File: src/rtl/if_fetch_unit.sv
// Instruction-fetch front end: owns the PC, runs a req/ack fetch to instruction
// memory and holds one fetched word for the IF/ID register.
module if_fetch_unit #(
  parameter logic [31:0] RESET_PC = 32'h0000_0000
) (
  input  logic        clk,
  input  logic        rst,
  input  logic        freeze,
  input  logic        branch_taken,
  input  logic [31:0] branch_addr,
  output logic        imem_req,
  output logic [31:0] imem_addr,
  input  logic [31:0] imem_rdata,
  input  logic        imem_ack,
  output logic [31:0] pc_plus4,
  output logic [31:0] instruction,
  output logic        valid,
  output logic        stall_if
);

  typedef enum logic [1:0] {
    IDLE  = 2'd0,
    FETCH = 2'd1,
    DRAIN = 2'd2,
    HOLD  = 2'd3
  } state_t;

  localparam logic [31:0] RESET_PC_ALIGNED = {RESET_PC[31:2], 2'b00};

  state_t      state_q, state_d;
  logic [31:0] pc_q, pc_d;
  logic [31:0] req_addr_q, req_addr_d;
  logic [31:0] inst_buf_q, inst_buf_d;
  logic        valid_q, valid_d;

  logic [31:0] target;
  logic [31:0] pc_inc;

  assign target = {branch_addr[31:2], 2'b00};
  assign pc_inc = pc_q + 32'd4;

  always_ff @(posedge clk or posedge rst) begin
    if (rst) begin
      state_q    <= IDLE;
      pc_q       <= RESET_PC_ALIGNED;
      req_addr_q <= RESET_PC_ALIGNED;
      inst_buf_q <= 32'd0;
      valid_q    <= 1'b0;
    end else begin
      state_q    <= state_d;
      pc_q       <= pc_d;
      req_addr_q <= req_addr_d;
      inst_buf_q <= inst_buf_d;
      valid_q    <= valid_d;
    end
  end

  always_comb begin
    state_d    = state_q;
    pc_d       = pc_q;
    req_addr_d = req_addr_q;
    inst_buf_d = inst_buf_q;
    valid_d    = valid_q;

    unique case (state_q)
      IDLE: begin
        state_d    = FETCH;
        req_addr_d = pc_q;
        if (branch_taken) begin
          pc_d       = target;
          req_addr_d = target;
        end
      end

      FETCH: begin
        if (branch_taken) begin
          pc_d = target;
          if (imem_ack) begin
            // Returned word belongs to the squashed path; reissue at the target.
            req_addr_d = target;
          end else begin
            // Old request is still in flight and must complete before we move on.
            state_d = DRAIN;
          end
        end else if (imem_ack) begin
          inst_buf_d = imem_rdata;
          valid_d    = 1'b1;
          state_d    = HOLD;
        end
      end

      DRAIN: begin
        if (branch_taken) begin
          pc_d = target;
        end
        if (imem_ack) begin
          state_d    = FETCH;
          req_addr_d = branch_taken ? target : pc_q;
        end
      end

      HOLD: begin
        if (branch_taken) begin
          pc_d       = target;
          req_addr_d = target;
          valid_d    = 1'b0;
          state_d    = FETCH;
        end else if (!freeze) begin
          pc_d       = pc_inc;
          req_addr_d = pc_inc;
          valid_d    = 1'b0;
          state_d    = FETCH;
        end
      end

      default: begin
        state_d = IDLE;
      end
    endcase
  end

  assign imem_req    = (state_q == FETCH) || (state_q == DRAIN);
  assign imem_addr   = req_addr_q;
  assign pc_plus4    = pc_inc;
  assign instruction = inst_buf_q;
  assign valid       = valid_q;
  assign stall_if    = ~valid_q;

endmodule

File: config.mk
export PLATFORM = ihp-sg13g2
export DESIGN_NAME = if_fetch_unit
export DESIGN_NICKNAME = d
export VERILOG_FILES = /design/src/rtl/if_fetch_unit.sv
export SDC_FILE = /design/constraint.sdc
export NUM_CORES = 1
export LEC_CHECK = 0
export ABC_CLOCK_PERIOD_IN_PS = 4500
export BUFFER_PORTS_ARGS = -buffer_cell sg13g2_buf_4
export CAP_MARGIN = 20
export CORE_UTILIZATION = 38
export CTS_CLUSTER_SIZE = 8
export DETAILED_ROUTE_END_ITERATION = 8
export SETUP_SLACK_MARGIN = 0.4
export SLEW_MARGIN = 20
export SYNTH_ARGS = -nofsm -noshare
export SYNTH_HDL_FRONTEND = slang
export SYNTH_SLANG_ARGS = --single-unit
File: constraint.sdc
create_clock -name clk -period 4.5 [get_ports clk]
set_input_delay 0 -clock clk [delete_from_list [all_inputs] [get_ports clk]]
set_output_delay 0 -clock clk [all_outputs]
set_load 0.02 [all_outputs]
==> impl_metrics.toml, run 1 <==
[cts]
clock-sinks = 99
cts_tree = "built"
cts_resized = 0
cts_root_buf = "buf_8"
path_clk_slew_ns = 0.03
clk_latency_ns = 0.30
numCtsBuffers = 17
htreeDepth = 4
postCtsSetupRepairBufs = 0
ctsLongestPathBuffers = 2

[layout]
nFillCells = 1528
drive_gt1_share_pct = 20.09
multiInputGateArea_mm2 = 0.005329
diodes = 0
nNetsFinal = 994
final_cell_mix = "buf_4 (165), dfrbpq_1 (99), buf_1 (69), mux2_1 (65), dlygate4sd3_1 (64)"
syn_to_final_growth_pct = 37.31
ff_latch_area_mm2 = 0.004850
mostFrequentLayoutCell = "buf_4"

[place]
io_buffers = 165
dp_slack_ns = 2.329
place_congestion = 0.5147
hpwl_mm = 21.97

[die]
initial_utilization_pct = 39.07
row_count = 44
nWellTaps = 0
io_pins = 168
die-area_mm2 = 0.04222
core_mm2 = 0.02826
fp.dieW_um = 205.5
die_h_um = 205.5

[sta]
slew_headroom_pct = 67.29
final_hold_viol_count = 0
min_period_over_period_pct = 54.56
finalWorstSetupSlack_ns = 2.045
fmax_mhz = 407.3
fanout_violations = 1
timing.final.crit_period_ns = 2.455
setup_tns_ns = 0
clock_skew_ns = 0.01024
setup_viol = 0
rsz0062_at_grt = "false"
tightest_slew_ns = 0.8202
drv_slew = 0

[grt]
antenna_found_initial = 0
gr-total-overflow = 0
grt_pass1_wl_mm = 44.96
track_usage_pct = 9.350
grt_max_degree = 17
first_global_vias = 6210

[critical_path]
critPathKind = "register to output port"
required_ns = 4.50
critPathMaxFanout = 8
critPathSlowestCell = "nor4_1"
slowest_delay_ns = 0.76
arrival_ns = 2.46
endpoint_kind = "output port"
startpoint_type = "register"
crit_chain = "nand4_1 -> nor4_1 -> buf_1 -> nand3_1 -> xor2_1 -> inv_1 -> buf_4"
worst-path-buf-inv = 3
path_delay_family = "simple AND/OR/NAND/NOR gates"

[pwr]
switching_share_pct = 27.78
seq_power_share_pct = 45.5
p_per_area_mw_per_mm2 = 251.7
pwr-share-comb_pct = 33.0
leakagePower_nw = 947.3
vdd_drop_max_uv = 7161
clkPwrFrac_pct = 21.6
p_sw_mw = 1.060
p_int_mw = 2.755

[routing]
drt_iter0_markers = 372
dr.pass1.iters = 4
drtAntennaViolNets = 0
routedWlPerCell_um = 31.34
route.detailed.drc = 0
routed-via-count = 6032
routed_via_density = 6.444
wirelength_mm = 29.34

[yosys]
ys_ff_latch = 99
yosysWarnings = 1
ys_types = 32
synth_fp_nets = 749
syn_inst = 680
synth_top_flop_cell = "dfrbpq_1"
synth-seq-area-share_pct = 43.92
synth_comb_area_leader = "simple AND/OR/NAND/NOR gates"
syn_area_mm2 = 0.01104
muxShareOfSynthArea_pct = 10.68
synthSimpleGateAreaFrac_pct = 17.86
avgSynthCellArea_um2 = 16.24
synth_xor_area_share_pct = 7.230
synth_compound_area_share_pct = 12.48

[status]
violations = "fanout limit"
status = "finished, violations left"

[min_path]
hold_path_class = "primary input to register"

[run]
drv_cap = 0
[flip-flops by register name, summed over array words and instances (netlist names)]
signal	flops
state_q	2
imem_addr	32
instruction	32
valid	1
pc_q	32
[cell families (layout without fill, tap and decap cells)]
kind of cell	count (synthesis)	after routing
muxes	65	65
AOI/OAI and AO/OA	134	134
buffers and inverters	113	369
DFF	99	99
and+or+nand+nor	214	214
xor gates and xnor gates	55	55
[area by class of cell]
class / instances / share of cell area, %
Clock buffer: 17 / 4.942
Clock inverter: 13 / 0.4667
Inverter: 41 / 1.472
Multi-Input combinational cell: 468 / 35.14
Sequential cell: 99 / 31.99
Timing Repair Buffer: 298 / 25.99
[path summary, 6_finish.rpt]
kind,start,to,slack (ns),depth (start not counted)
max reg2reg,pc_q[4]$_DFFE_PP0P_,imem_addr[30]$_DFFE_PP0P_,2.27,6
max,pc_q[4]$_DFFE_PP0P_,pc_plus4[30],2.04,7
min reg2reg,imem_addr[8]$_DFFE_PP0P_,imem_addr[8]$_DFFE_PP0P_,0.29,2
min in group asynchronous,rst,instruction[14]$_DFFE_PP0P_,0.41,3
max in group asynchronous,rst,imem_addr[28]$_DFFE_PP0P_,2.97,7
min,freeze,valid$_DFFE_PP0P_,0.03,4
[timing repair]
item                                    4_1_cts  5_1_grt
hold buffers                                 64        0
hold endpoints to repair                     88        0
endpoints found under the setup margin        0        0
[tightest hold or removal path, stage by stage]
cell and delay [ns]:
buf_4 0.06, nor2b_1 0.09, o21ai_1 0.09, o21ai_1 0.04
[layer usage]
layer | routed length [um] | global-route usage, %
Metal2 | 14060 | 22.30
Metal3 | 13820 | 15.37
Metal4 | 1414 | 0.4534
Metal5 | 47 | 0
[synthesized netlist by cell type (20+ instances only)]
cell type | instances | share of area (%)
o21ai_1 | 57 | 4.7
inv_1 | 41 | 2.0
buf_2 | 24 | 2.0
dfrbpq_1 | 99 | 44
buf_1 | 39 | 2.6
nand4_1 | 24 | 2.4
nor3_1 | 20 | 1.6
xnor2_1 | 34 | 4.5
a22oi_1 | 21 | 2.1
xor2_1 | 21 | 2.8
nor2_1 | 43 | 2.8
a21oi_1 | 31 | 2.5
nand3_1 | 20 | 1.6
nand2_1 | 43 | 2.8
mux2_1 | 65 | 11
[power by group through the flow]
stage	logic [mW]	registers, mW	clock network (mW)
after detailed placement	1.22	1.74	0
after global placement	1.21	1.73	0
after floorplan	0.511	1.86	0
after global routing	1.36	1.76	0.869
final	1.26	1.74	0.823
after CTS	1.26	1.73	0.833
[through the flow]
| stage | utilization, % | area, um^2 | power, mW | hold slack, ns | instances |
|---|---|---|---|---|---|
| detailed placement | 47.05 | 13300 | 2.960 | 0.1767 | 842 |
| finish | 53.65 | 15160 | 3.817 | 0.03200 | 936 |
| global route | 53.65 | 15160 | 3.992 | 0.02881 | 936 |
| global placement | 47.05 | 13300 | 2.942 | 0.1744 | 842 |
| floorplan | - | 11040 | 2.366 | 0.09937 | 680 |
| CTS | 53.65 | 15160 | 3.830 | 0.01873 | 936 |
(Power assumes the default switching activity.)
==> inputs of run 2 (changes only) <==
--- a/config.mk
+++ b/config.mk
@@ -5,7 +5,7 @@
 export SDC_FILE = /design/constraint.sdc
 export NUM_CORES = 1
 export LEC_CHECK = 0
-export ABC_CLOCK_PERIOD_IN_PS = 4500
+export ABC_CLOCK_PERIOD_IN_PS = 2100
 export BUFFER_PORTS_ARGS = -buffer_cell sg13g2_buf_4
 export CAP_MARGIN = 20
 export CORE_UTILIZATION = 38
==> constraint.sdc (replaced) <==
create_clock -name clk -period 2.1 [get_ports clk]
set_input_delay 0 -clock clk [delete_from_list [all_inputs] [get_ports clk]]
set_output_delay 0 -clock clk [all_outputs]
set_load 0.02 [all_outputs]
==> impl_metrics.toml, run 2 (same netlist as run 1, synthesis figures left out) <==
[critical_path]
arrival_ns = 1.61
required_ns = 2.10
critPathMaxFanout = 7
endpoint_kind = "output port"
timing.rr.start = "pc_q[2]$_DFFE_PP0P_"
critPathKind = "register to output port"
reg2reg_slack_ns = 0.50
startpoint = "pc_q[2]$_DFFE_PP0P_"
startpoint_type = "register"

[cts]
cts_root_buf = "buf_8"
path_clk_slew_ns = 0.03
numCtsBuffers = 17
clock-sinks = 99
ctsLongestPathBuffers = 2
htreeDepth = 4
cts_tree = "built"
clk_latency_ns = 0.30

[place]
dp_slack_ns = 0.3827
io_buffers = 165
dp_cells = 851
hpwl_mm = 22.28
place_congestion = 0.5077
place_area_mm2 = 0.01338

[layout]
drive_gt1_share_pct = 22.60
nFillCells = 1485
syn_to_final_growth_pct = 40.67
multiInputGateArea_mm2 = 0.005378
final_cell_mix = "buf_4 (169), dfrbpq_1 (96), buf_1 (81), dlygate4sd3_1 (66), mux2_1 (65)"
fin_area_mm2 = 0.01553
nNetsFinal = 1027
diodes = 0
mostFrequentLayoutCell = "buf_4"
ff_latch_area_mm2 = 0.004855
fin_cells = 969

[sta]
min_period_over_period_pct = 76.51
final_hold_viol_count = 0
fanout_violations = 1
slew_headroom_pct = 86.52
finalWorstSetupSlack_ns = 0.4932
setup_tns_ns = 0
fmax_mhz = 622.4
clock_skew_ns = 0.006233
drv_slew = 0
setup_viol = 0
rsz0062_at_grt = "true"
timing.final.crit_period_ns = 1.607
tightest_slew_ns = 0.3380

[routing]
drt_iter0_markers = 413
routed_via_density = 6.316
route.detailed.drc = 0
drtAntennaViolNets = 0
routedWlPerCell_um = 30.47
wirelength_mm = 29.53
dr.pass1.iters = 4
routed-via-count = 6120

[run]
drv_cap = 0

[die]
die_h_um = 205.5
io_pins = 168
initial_utilization_pct = 39.07
core_mm2 = 0.02826
row_count = 44
fp.dieW_um = 205.5
die-area_mm2 = 0.04222
nWellTaps = 0

[pwr]
leakagePower_nw = 935.4
p_per_area_mw_per_mm2 = 529.4
vdd_drop_max_uv = 7306

[min_path]
min_from = "freeze"
hold_path_class = "primary input to register"

[grt]
grt_pass1_wl_mm = 45.21
grt_max_degree = 17
antenna_found_initial = 0
track_usage_pct = 9.401
first_global_vias = 6266
gr-total-overflow = 0

[status]
violations = "fanout limit"
status = "finished, violations left"
==> run 2: cell count changes in the layout (fill, tap and decap cells not counted), moves of 3 or more <==
cell	delta
buf_1	+12
nor3_2	+4
dfrbpq_1	-3
buf_4	+4
buf_2	+15
dfrbpq_2	+3
nor3_1	-4
==> run 2: path summary, 6_finish.rpt <==
kind	endpoint	depth (start not counted)
setup / recovery	pc_plus4[26]	7
hold / removal	valid$_DFFE_PP0P_	4
setup reg to reg	pc_q[28]$_DFFE_PP0P_	8
hold reg to reg	imem_addr[9]$_DFFE_PP0P_	2
max in group asynchronous	instruction[6]$_DFFE_PP0P_	6
min in group asynchronous	imem_addr[7]$_DFFE_PP0P_	3
==> run 2: final cells by class <==
| cell class | count | area share [%] |
|---|---|---|
| multi-input cells | 468 | 34.62 |
| flip-flops and latches | 99 | 31.26 |
| repair buffers | 331 | 27.39 |
| clock buffers | 17 | 4.824 |
| inverters | 41 | 1.448 |
| clock inverters | 13 | 0.4556 |
==> run 2: power breakdown <==
group | internal (mW) | switching, mW
Sequential | 3.43 | 0.307
Combinational | 1.35 | 1.38
Clock | 1.16 | 0.595
==> run 2: critical path, cell delays in order, from the launching register on <==
cell	delay [ns]
dfrbpq_1	0.24
nand4_1	0.17
buf_4	0.13
buf_1	0.12
or4_1	0.31
nor3_2	0.12
or2_1	0.11
buf_4	0.11
==> run 2: repair_timing <==
action,in CTS,in global routing
endpoints found under the setup margin,20,34
hold buffers,66,0
pin swaps,6,7
gates resized for setup,0,16
gates cloned,0,0
endpoints found under the hold margin,85,0
setup buffers,9,13
==> run 2: metrics by stage <==
stage	hold slack [ns]	utilization (%)	total power, mW
global placement	0.1751	47.35	6.316
floorplan	0.09937	-	5.060
finish	0.05561	54.96	8.223
CTS	0.02418	54.38	8.234
detailed placement	0.1744	47.35	6.364
global route	0.03940	54.96	8.596
==> run 2: metal layers <==
metal   routed length [um]  vias up  track usage, %
Metal5                   7        -               0
Metal4                1498        2          0.8120
Metal3               13810      235           15.21
Metal2               14210     2864           22.39
Metal1                   -     3019               -
==> inputs of run 3 (changes only) <==
--- a/config.mk
+++ b/config.mk
@@ -5,7 +5,7 @@
 export SDC_FILE = /design/constraint.sdc
 export NUM_CORES = 1
 export LEC_CHECK = 0
-export ABC_CLOCK_PERIOD_IN_PS = 2100
+export ABC_CLOCK_PERIOD_IN_PS = 1670
 export BUFFER_PORTS_ARGS = -buffer_cell sg13g2_buf_4
 export CAP_MARGIN = 20
 export CORE_UTILIZATION = 38
==> constraint.sdc (replaced) <==
create_clock -name clk -period 1.67 [get_ports clk]
set_input_delay 0 -clock clk [delete_from_list [all_inputs] [get_ports clk]]
set_output_delay 0 -clock clk [all_outputs]
set_load 0.02 [all_outputs]
==> impl_metrics.toml, run 3 (same netlist as run 1, synthesis figures left out) <==
[status]
status = "finished, violations left"
violations = "fanout limit"

[cts]
clk_latency_ns = 0.30
htreeDepth = 4
cts_root_buf = "buf_8"
ctsLongestPathBuffers = 2
clock-sinks = 99
cts_tree = "built"
path_clk_slew_ns = 0.03
numCtsBuffers = 17

[sta]
final_hold_viol_count = 0
setup_tns_ns = 0
whs_ns = 0.02738
clock_skew_ns = 0.006465
setup_viol = 0
drv_slew = 0
min_period_over_period_pct = 93.11
fmax_mhz = 643.1
slew_headroom_pct = 85.61
tightest_slew_ns = 0.3608
fanout_violations = 1
rsz0062_at_grt = "true"
timing.final.crit_period_ns = 1.555

[run]
drv_cap = 0

[grt]
track_usage_pct = 9.968
antenna_found_initial = 0
first_global_vias = 6663
grt_pass1_wl_mm = 48.03
grt_max_degree = 17
gr-total-overflow = 0

[critical_path]
startpoint_type = "register"
timing.rr.start = "pc_q[12]$_DFFE_PP0P_"
cpMostUsedCell = "buf_8"
critPathSlowestCell = "or4_1"
arrival_ns = 1.55
required_ns = 1.67
r2r_cells = 11
startpoint = "pc_q[12]$_DFFE_PP0P_"
critPathKind = "register to output port"
critPathMaxFanout = 4
reg2reg_slack_ns = 0.15
crit_chain = "nand4_1 -> buf_2 -> buf_8 -> buf_16 -> or4_1 -> buf_8 -> buf_1 -> xnor2_1 -> buf_4"
endpoint_kind = "output port"
slowest_delay_ns = 0.23

[layout]
syn_to_final_growth_pct = 53.89
nNetsFinal = 1133
diodes = 0
final_cell_mix = "buf_4 (173), buf_1 (137), dfrbpq_1 (74), mux2_1 (65), dlygate4sd3_1 (63)"
mostFrequentLayoutCell = "buf_4"
drive_gt1_share_pct = 30.42

[pwr]
p_per_area_mw_per_mm2 = 627.6
vdd_drop_max_uv = 16590
leakagePower_nw = 867.7

[die]
row_count = 44
fp.dieW_um = 205.5
initial_utilization_pct = 39.07
io_pins = 168
die-area_mm2 = 0.04222
die_h_um = 205.5
nWellTaps = 0
core_mm2 = 0.02826

[place]
io_buffers = 165
place_congestion = 0.5471
hpwl_mm = 22.75

[routing]
route.detailed.drc = 0
routedWlPerCell_um = 30.25
metal4_length_mm = 1.837
wirelength_metal2_mm = 16.18
wirelength_mm = 32.52
routed-via-count = 6665
dr.pass1.iters = 5
drtAntennaViolNets = 0
drt_iter0_markers = 441
routed_via_density = 6.200
dr_wl_metal3_mm = 14.49

[min_path]
whs_path_depth = 3
hold_path_class = "primary input to register"
min_from = "branch_taken"
-- run 3: changes by cell type in the layout (fill, tap and decap cells not counted), moves of 6 or more --
cell,delta
buf_1,+56
buf_2,+27
dfrbpq_1,-22
dfrbpq_2,+22
buf_8,+20
nor4_1,-8
nor4_2,+8
nand2_1,-6
nand2_2,+6
-- run 3: repair_timing --
item,in CTS,in global routing
pin swaps,58,40
gates resized for setup,91,47
endpoints found under the setup margin,98,100
hold buffers,63,0
setup buffers,71,31
endpoints found under the hold margin,83,0
-- run 3: layout make-up --
class | instances | area [um^2]
Fill cell | 1412 | 11270
Multi-Input combinational cell | 468 | 5574
Inverter | 41 | 226.8
Clock inverter | 13 | 70.76
Timing Repair Buffer | 437 | 5478
Sequential cell | 99 | 4895
Clock buffer | 17 | 749.3
-- run 3: layer usage --
| layer | share of wire, % | global-route usage (%) |
|---|---|---|
| Metal5 | 0.028 | 0 |
| Metal4 | 5.6 | 0.3164 |
| Metal3 | 45 | 15.71 |
| Metal2 | 50 | 24.82 |
-- run 3: per-stage QoR --
| stage | std cells | instance area (um^2) | worst slack [ns] | util [%] | power, mW |
|---|---|---|---|---|---|
| 2_1_floorplan | 680 | 11060 | 0.4033 | - | 6.363 |
| 6_report | 1075 | 16990 | 0.1150 | 60.13 | 10.67 |
| 4_1_cts | 1044 | 16450 | 0.1614 | 58.19 | 10.57 |
| 5_1_grt | 1075 | 16990 | 0.006141 | 60.13 | 11.13 |
| 3_3_place_gp | 880 | 13650 | 0.2130 | 48.31 | 8.020 |
| 3_5_place_dp | 880 | 13650 | 0.1449 | 48.31 | 8.076 |
-- run 3: critical path, delay by kind of cell (launching register included) --
| family | cells | cell delay, ns |
|---|---|---|
| buf+inv | 6 | 0.61 |
| simple gates | 2 | 0.35 |
| xor+xnor | 1 | 0.11 |
| flops | 1 | 0.19 |
-- run 3: power breakdown --
part | internal, mW | switching (mW)
Combinational | 1.90 | 1.85
Sequential | 4.33 | 0.366
Clock | 1.46 | 0.763
-- run 3: path summary, 6_finish.rpt --
path,endpoint
setup / recovery,pc_plus4[14]
hold / removal,pc_q[14]$_DFFE_PP0P_
setup reg to reg,pc_q[28]$_DFFE_PP0P_
hold reg to reg,imem_addr[8]$_DFFE_PP0P_
max in group asynchronous,pc_q[21]$_DFFE_PP0P_
min in group asynchronous,instruction[19]$_DFFE_PP0P_
